===== src/rtl/logicnets_pkg.sv =====
// logicnets_pkg: shared types, defaults and width helper for the LogicNets front end
package logicnets_pkg;
  typedef enum logic {FILL, WAIT} state_t;
  localparam int DEF_FEAT_BITS = 2;
  function automatic int idx_w(input int n);
    return (n > 1) ? $clog2(n) : 1;
  endfunction
endpackage


===== src/rtl/logicnets_hold_reg.sv =====
// logicnets_hold_reg: one-entry valid/ready output register with load, hold and drain
module logicnets_hold_reg #(
  parameter int W = 8
) (
  input  logic         clk,
  input  logic         rst,
  input  logic         load,
  input  logic [W-1:0] din,
  output logic         space,
  output logic         valid,
  input  logic         ready,
  output logic [W-1:0] data
);
  // The slot is reusable when empty or when it drains on this edge.
  assign space = !valid || ready;
  always_ff @(posedge clk or posedge rst)
    if (rst) begin
      valid <= 1'b0;
      data  <= '0;
    end else if (space) begin
      valid <= load;
      if (load) data <= din;
    end
endmodule


===== src/rtl/logicnets_input_packer.sv =====
// logicnets_input_packer: packs NUM_FEATS quantized features into one frame for layer 1
module logicnets_input_packer
  import logicnets_pkg::*;
#(
  parameter int NUM_FEATS = 16,
  parameter int FEAT_BITS = DEF_FEAT_BITS,
  parameter int CNT_W     = 16
) (
  input  logic                           clk,
  input  logic                           rst,
  input  logic                           s_valid,
  output logic                           s_ready,
  input  logic [FEAT_BITS-1:0]           s_data,
  input  logic                           s_last,
  output logic                           m_valid,
  input  logic                           m_ready,
  output logic [NUM_FEATS*FEAT_BITS-1:0] m_data,
  output logic                           err_len,
  output logic [CNT_W-1:0]               frame_cnt
);
  localparam int OUT_W = NUM_FEATS * FEAT_BITS;
  localparam int IW = idx_w(NUM_FEATS);
  localparam logic [IW-1:0] LAST = IW'(NUM_FEATS - 1);
  state_t state, state_n;
  logic [IW-1:0] idx, idx_n;
  logic [OUT_W-1:0] frame_q, frame_n, din;
  logic rdy, take, at_end, load, space, err_n;
  assign s_ready = rdy;
  assign take = s_valid && rdy;
  assign at_end = idx == LAST;
  // Assembly view including the feature being written this cycle.
  always_comb begin
    frame_n = frame_q;
    frame_n[idx*FEAT_BITS +: FEAT_BITS] = s_data;
  end
  always_comb begin
    load = (state == WAIT) ? space : take && at_end && space;
    state_n = ((state == WAIT) || (take && at_end)) && !space ? WAIT : FILL;
    idx_n = !take ? idx : (at_end || s_last) ? '0 : idx + 1'b1;
    din = (state == WAIT) ? frame_q : frame_n;
    err_n = take && (at_end ? !s_last : s_last);
  end
  always_ff @(posedge clk or posedge rst)
    if (rst) begin
      state     <= FILL;
      idx       <= '0;
      frame_q   <= '0;
      rdy       <= 1'b0;
      err_len   <= 1'b0;
      frame_cnt <= '0;
    end else begin
      state   <= state_n;
      idx     <= idx_n;
      rdy     <= state_n == FILL;
      err_len <= err_n;
      if (take) frame_q <= frame_n;
      if (m_valid && m_ready) frame_cnt <= frame_cnt + 1'b1;
    end
  logicnets_hold_reg #(.W(OUT_W)) u_hold (
    .clk   (clk),
    .rst   (rst),
    .load  (load),
    .din   (din),
    .space (space),
    .valid (m_valid),
    .ready (m_ready),
    .data  (m_data)
  );
endmodule


===== config.mk =====
export PLATFORM = asap7
export DESIGN_NAME = logicnets_input_packer
export DESIGN_NICKNAME = d
export VERILOG_FILES = /design/src/rtl/logicnets_pkg.sv /design/src/rtl/logicnets_hold_reg.sv /design/src/rtl/logicnets_input_packer.sv
export SDC_FILE = /design/constraint.sdc
export NUM_CORES = 1
export LEC_CHECK = 0
export BUFFER_PORTS_ARGS = -buffer_cell BUFx4_ASAP7_75t_R
export CORE_ASPECT_RATIO = 2
export CORE_MARGIN = 1
export CORE_UTILIZATION = 64
export CORNER = BC
export DETAILED_ROUTE_END_ITERATION = 6
export PLACE_DENSITY = 0.95
export RECOVER_POWER = 25
export REMOVE_ABC_BUFFERS = 1
export SLEW_MARGIN = 15
export SYNTH_ARGS = -nofsm -noshare
export SYNTH_HDL_FRONTEND = slang
export SYNTH_SLANG_ARGS = --single-unit

===== constraint.sdc =====
# times in ps, capacitances in fF
create_clock -name clk -period 310 [get_ports clk]
set_input_delay 31 -clock clk [delete_from_list [all_inputs] [get_ports clk]]
set_output_delay 31 -clock clk [all_outputs]
set_load 2 [all_outputs]

==> metrics.md, run 1 <==
| Metric | Value |
|---|---|
| Clock Latency Late Sink | `49 ps` |
| Tot GR Track Use | `11.6%` |
| IO Port Bufs | `57` |
| Syn-to-layout area delta | `18.3%` |
| CTS max path bufs | `2` |
| Tcrit/Tclk final | `70.6%` |
| Simple-gate share of the synthesized area | `16.9%` |
| Die area | `155 sq um` |
| Worst-path clk slew | `20 ps` |
| # DRC | `0` |
| Hold WC Path Type | `in -> reg` |
| Worst path slowest cell | `DFFASRHQNx1` |
| Pre-CTS WS | `96.1 ps` |
| Synth top area cells | `DFFASRHQNx1 49%, OA21x2 6.7%, AOI21x1 4.9%` |
| Pin count of the biggest net entering global routing | `37` |
| Maxcap violations | `0` |
| Post-layout power | `1.21 mW` |
| Routed wire length | `1440 microns` |
| CTS tree | `built` |
| Initial Utilization | `65.7%` |
| Syn_area_per_cell | `0.151 sq um` |
| Worst VDD drop | `4.69 mV` |
| Final setup violation count | `0` |
| Vias per Instance | `7.01` |
| I/O pin count | `58` |
| Worst-margin pin slew | `217 ps` |
| Cts bufs inserted | `9` |
| Status | `finished, final reports clean` |
| R2R setup slack | `91 ps` |
| Per-cell routed wire length | `2.06 microns` |
| Vias in the first global route | `4684` |
| Syn Inst Count | `454` |
| Most common cell in the synthesized netlist | `DFFASRHQNx1` |
| Yosys reg bits | `88` |
| Starting DRT DRC Count | `110` |
| Area share of the largest cell type after synthesis | `48.7%` |
| Crit path time final | `219 ps` |
| Fmax | `4.57 GHz` |
| Power Density | `14900 mW/mm^2` |
| Routed via count | `4884` |
| Max FO, Critical Path | `11` |
| Fillers | `464` |
| H-tree depth | `3` |
| Worst hold margin | `5.86 ps` |
| Initial DRT Pass Iterations | `4` |
| Final RePlAce weighted congestion | `0.568` |
| Post-synthesis xor/xnor area fraction | `3.51%` |
| Core ar. | `104 sq um` |
| Synth async-reset ratio | `100%` |
| Diodes inserted | `0` |
| First-pass GRT wire length | `2310 microns` |
| Skew final | `3.19 ps` |
| Cell taking the most area after synthesis | `DFFASRHQNx1` |
| Worst setup margin | `91.1 ps` |
| Compound-gate portion of the synthesized area | `22.6%` |
| Post-CTS Resized | `0` |
| Leak pwr | `45.6 nW` |
| Root buf cell | `BUFx4` |
| Main combinational cell family by area after synthesis | `compound AO/OA/AOI/OAI gates` |
| Fin. max-slew vios | `0` |
| Crit path largest cell delay | `60 ps` |
| Adder-cell area share of the yosys netlist | `0%` |
| Yosys warnings | `1` |
| Final ANT Viol Nets | `0` |
| RSZ-0062 raised after global routing | `false` |
| Kind of critical path | `reg -> reg` |
| Fin Setup TNS | `0 ps` |
| Top cells by count, synth | `88 x DFFASRHQNx1, 65 x INVx1, 45 x OA21x2, 29 x AOI21x1, 24 x BUFx2` |
| Die H | `16.6 microns` |
| CP cell instances | `OR2x2, OR5x1, OR5x1, XNOR2x2` |
| Crit end category | `flop` |
| Most frequent CP cell | `OR5x1` |
| NumNets Final | `593` |
| Die W | `9.32 microns` |
| FP Rows | `53` |
| Seq/Total Area, Yosys | `48.7%` |
| Post-synth top flop | `DFFASRHQNx1` |
| Clock sinks | `88` |
| WP data arrival | `256 ps` |
| Max-slew headroom | `32.2%` |
| Post-layout util | `77.7%` |
| Critical path startpoint category | `flop` |
| Fraction of layout cells with a size suffix above 1 | `27.1%` |
| Grt ovf | `0` |
| Final Hold Fails | `0` |
| Synth cell types | `29` |
| Post-DP HPWL | `1070 microns` |
| Req. time, crit path | `347 ps` |
| Synthesized area | `68.5 sq um` |
## worst paths after layout
kind / end / cells after the start / start
setup / recovery: frame_cnt[15] / 4 / u_hold.valid
hold / removal: u_hold.valid / 3 / m_ready
setup reg to reg: frame_cnt[15] / 4 / u_hold.valid
hold reg to reg: frame_q[9] / 1 / frame_q[9]
max in group asynchronous: frame_q[27] / 3 / rst
min in group asynchronous: frame_cnt[5] / 2 / rst
## cells by family after synthesis
group,after synthesis
other,1
AO/OA/AOI/OAI,132
flip-flops,88
buffers and inverters,98
XOR/XNOR,15
AND/OR/NAND/NOR,120
## area by class of cell
| class | count | area [sq um] | area share (%) |
|---|---|---|---|
| clock inverters | 4 | 0.306 | 0.378 |
| tie cells | 88 | 3.85 | 4.75 |
| well taps | 106 | 3.09 | 3.81 |
| repair buffers | 67 | 6.65 | 8.20 |
| multi-input cells | 267 | 29.5 | 36.4 |
| flip-flops and latches | 88 | 33.4 | 41.1 |
| inverters | 65 | 2.84 | 3.51 |
| clock buffers | 12 | 1.50 | 1.85 |
## per-stage QoR
| stage | instance area [sq um] | cells |
|---|---|---|
| final | 81.1 | 697 |
| after global routing | 81.1 | 697 |
| after CTS | 81.2 | 697 |
| after floorplan | 69.5 | 508 |
| after global placement | 79.3 | 680 |
| after detailed placement | 79.3 | 680 |
## cells in the final DEF, fill, tap and decap left out, drive strengths merged
cell	Yosys	final
AO21	9	9
OR3	19	19
AO22	18	18
OA31	1	1
OR5	12	12
AND2	10	10
INV	65	69
BUF	33	79
OA21	45	45
AOI21	29	29
AO32	4	4
OAI21	4	4
AND4	9	9
NOR2	12	12
XNOR2	15	15
AOI22	21	21
DFFASRHQN	88	88
TIEHI	1	88
AND5	5	5
OR4	19	19
OAI22	1	1
OR2	5	5
NAND3	2	2
AND3	12	12
NAND2	15	15
## worst max-delay path, delay by kind of cell, from the launching register on
kind,cells,cell delay [ps]
AND/OR/NAND/NOR,3,123
flip-flops,1,60
XOR/XNOR,1,22
## registers in the layout, summed over array words and instances, names as in the netlist
signal,flops
idx,4
err_len,1
state,1
frame_q,32
u_hold.valid,1
u_hold.data,32
s_ready,1
frame_cnt,16
## repair_timing
action / 4_1_cts / 5_1_grt
setup buffers: 0 / 0
endpoints found under the hold margin: 1 / 0
hold buffers: 1 / 0
## routing by layer
layer / vias up / global-route usage (%) / wire [microns]
M4: 53 / 3.39 / 134
M5: 0 / 3.34 / 45
M1: 1763 / - / -
M3: 391 / 28.4 / 878
M7: - / 0 / 0
M2: 2677 / 20.3 / 376
M6: 0 / 0 / 0
## power breakdown
group	total (mW)	switching, mW	leakage, nW	internal [mW]
sequential	0.556	0.0624	10.9	0.494
clock	0.274	0.147	1.43	0.127
combinational	0.383	0.201	33.2	0.181
total	1.21	0.411	45.6	0.802
(Power assumes the default switching activity.)
==> run 2, diff against run 1 <==
Settings changed: ABC_AREA from default to 1, CORE_UTILIZATION 64 to 54, PLACE_DENSITY 0.95 to 0.87.
Clock period 310 ps to 182 ps, I/O delays scaled along.
==> metrics.md, run 2 <==
| Metric | Value |
|---|---|
| Status | `complete, but fails checks` |
| Failing checks | `negative setup slack` |
| Synth top area cells | `DFFASRHQNx1 41%, NAND2x1 16%, NOR2x1 7.7%` |
| Final Hold Fails | `0 (unchanged)` |
| Crit path time final | `182 ps (-36.5 ps)` |
| Initial Utilization | `54.9% (-11 points)` |
| Pin count of the biggest net entering global routing | `35 (-5.4%)` |
| First-pass GRT wire length | `2410 microns (+4.5%)` |
| Combinational Power Share | `38.5% (+6.9 points)` |
| IO Port Bufs | `57 (unchanged)` |
| H-tree depth | `3 (unchanged)` |
| Placed Instances | `915 (+35%)` |
| Die area | `208 sq um (+34%)` |
| Core ar. | `149 sq um (+43%)` |
| Cell taking the most area after synthesis | `DFFASRHQNx1` |
| Final setup violation count | `3 (+3)` |
| Worst hold margin | `3.08 ps (-2.77 ps)` |
| Diodes inserted | `0 (unchanged)` |
| Maxcap violations | `0 (unchanged)` |
| Most frequent cells in the layout | `150 x NAND2x1, 88 x DFFASRHQNx1, 88 x TIEHIx1` |
| Vias per Instance | `5.80 (-17%)` |
| Worst setup margin | `-0.419 ps (-91.5 ps)` |
| Cts bufs inserted | `9 (unchanged)` |
| Final ANT Viol Nets | `0 (unchanged)` |
| Switch share | `39.1% (+5.3 points)` |
| Per-cell routed wire length | `1.55 microns (-25%)` |
| NumNets Final | `826 (+39%)` |
| Switching Power | `0.829 mW (+100%)` |
| Multi-input logic area | `43.0 sq um (+46%)` |
| Top cells by count, synth | `154 x NAND2x1, 91 x INVx1, 88 x DFFASRHQNx1, 72 x NOR2x1, 44 x OAI21x1` |
| Post-layout util | `68.4% (-9.3 points)` |
| Crit end category | `flop` |
| Fin. max-slew vios | `0 (unchanged)` |
| Routed wire length | `1480 microns (+3.0%)` |
| Hold WC Path Type | `in -> reg` |
| Pre-CTS WS | `-4.59 ps (-101 ps)` |
| Power Density | `20700 mW/mm^2 (+39%)` |
| Skew final | `3.89 ps (+0.704 ps)` |
| Internal power | `1.29 mW (+61%)` |
| Critical path startpoint category | `flop` |
| Synthesized area | `82.0 sq um (+20%)` |
| Die W | `10.7 microns (+15%)` |
| Yosys warnings | `1 (unchanged)` |
| Post-synth top flop | `DFFASRHQNx1` |
| Yosys reg bits | `88 (unchanged)` |
| I/O pin count | `58 (unchanged)` |
| Starting DRT DRC Count | `113 (+2.7%)` |
| Grt ovf | `0 (unchanged)` |
| RSZ-0062 raised after global routing | `true` |
| CTS tree | `built` |
| Synth cell types | `26 (-10%)` |
| Syn_area_per_cell | `0.130 sq um (-14%)` |
| Req. time, crit path | `217 ps (-129 ps)` |
| Die H | `19.4 microns (+17%)` |
| Vias in the first global route | `5288 (+13%)` |
| WP data arrival | `218 ps (-38 ps)` |
| FP Rows | `64 (+21%)` |
| Fillers | `747 (+61%)` |
| Syn-to-layout area delta | `24.6%` |
| Tot GR Track Use | `8.90% (-2.7 points)` |
| Top flop regs | `frame_q (32), u_hold.data (32), frame_cnt (16)` |
| Fraction of layout cells with a size suffix above 1 | `27.7% (+0.60 points)` |
| Worst-path clk slew | `22 ps (+2 ps)` |
| Syn Inst Count | `629 (+39%)` |
| Post-DP HPWL | `1130 microns (+5.0%)` |
| Initial DRT Pass Iterations | `2 (-2)` |
| Max-slew headroom | `66.0% (+34 points)` |
| CTS max path bufs | `2 (unchanged)` |
| Synth async-reset ratio | `100% (unchanged)` |
| Clock sinks | `88 (unchanged)` |
| Max FO, Critical Path | `6 (-5)` |
| Leak pwr | `60.8 nW (+33%)` |
| Clock Latency Late Sink | `49 ps (about the same)` |
| Kind of critical path | `reg -> reg` |
| Most common cell in the synthesized netlist | `NAND2x1` |
| Tcrit/Tclk final | `100% (+30 points)` |
| Leading cell type in the layout, fill and taps excluded | `NAND2x1` |
| Seq/Total Area, Yosys | `40.7% (-8.0 points)` |
| Reg area | `33.4 sq um (unchanged)` |
| Post-route insts no fill | `952 (+37%)` |
| Flop pwr share | `39.8% (-6.1 points)` |
| Worst VDD drop | `6.45 mV (+37%)` |
| Worst-margin pin slew | `109 ps (-108 ps)` |
| # DRC | `0 (unchanged)` |
| Routed via count | `5520 (+13%)` |
| Root buf cell | `BUFx4` |
| Area share of the largest cell type after synthesis | `40.7% (-8.0 points)` |
| Clock network power share | `21.7% (-0.9 points)` |
| Fmax | `5.48 GHz (+20%)` |
| Final RePlAce weighted congestion | `0.543 (-4.4%)` |
run 2: changes by cell type after synthesis, sizes merged, moves of 19 or more:
cell / previous run / this run
OR4: 19 / 0
AOI22: 21 / 1
INV: 65 / 92
OA21: 45 / 15
OR3: 19 / 0
AND2: 10 / 32
NOR2: 12 / 73
OAI21: 4 / 44
NAND2: 15 / 167
run 2: what timing repair did:
item                                    in CTS  in global routing
hold endpoints to repair                    18                  0
pin swaps                                    8                 14
setup buffers                                8                  4
endpoints found under the setup margin      38                 45
cloned                                       0                  3
hold buffers                                 6                  0
gates resized for setup                      6                 30
run 2: final cells by class:
type | instances | share of cell area, %
sequential | 88 | 32.6
inverter | 92 | 4.14
tie | 88 | 3.77
tap | 128 | 3.65
clock buffer | 10 | 1.13
multi-input combinational | 423 | 42.0
timing repair inverter | 1 | 0.0999
clock inverter | 6 | 0.771
timing repair buffer | 116 | 11.8
run 2: critical path, cell delays in order (launching register included):
cell         delay (ps)
DFFASRHQNx1          53
NOR2x2               15
NAND2x2              14
OAI21x1              12
NAND2x2              15
BUFx6f               18
BUFx12f              17
NOR2x1                9
AOI21x1               9
run 2: layer usage:
layer / track usage [%] / vias to the layer above / wire [microns]
M1: - / 2204 / -
M5: 2.11 / 0 / 31
M6: 0 / 0 / 0
M4: 1.93 / 44 / 110
M7: 0 / - / 0
M3: 19.7 / 260 / 834
M2: 19.3 / 3012 / 501
run 2: final timing paths:
| kind | cells after the start | startpoint | slack [ps] | endpoint |
|---|---|---|---|---|
| max | 8 | idx[1] | -0.4 | u_hold.data[21] |
| min in group asynchronous | 4 | rst | 9 | frame_cnt[10] |
| min | 4 | m_ready | 3 | frame_cnt[15] |
| min reg2reg | 1 | frame_q[21] | 43 | frame_q[21] |
| max reg2reg | 8 | idx[1] | -0.4 | u_hold.data[21] |
| max in group asynchronous | 5 | rst | 86 | frame_q[27] |
run 2: kinds of logic (layout without fill, tap and decap cells):
kind of cell	Yosys count	in the layout	synth area share, %
and+or+nand+nor	293	293	33.6
AOI/OAI and AO/OA	119	119	15.8
buffers and inverters	117	225	7.72
DFF	88	88	40.7
xor gates and xnor gates	11	11	2.15
other	1	88	0.0533
run 2: power groups by stage:
stage,Combinational (mW),Sequential (mW),Clock [mW]
after floorplan,0.591,0.862,0
after global placement,0.773,0.858,0
after detailed placement,0.784,0.860,0
after CTS,0.806,0.842,0.463
after global routing,0.855,0.851,0.483
final,0.816,0.843,0.459
run 2: stage by stage:
step | power (mW) | setup TNS [ps] | area (sq um)
2_1_floorplan | 1.45 | -6059 | 83.6
3_3_place_gp | 1.63 | -1.08 | 97.2
3_5_place_dp | 1.64 | -16.3 | 97.2
4_1_cts | 2.11 | -0.559 | 100
5_1_grt | 2.19 | -141 | 102
6_report | 2.12 | -0.671 | 102
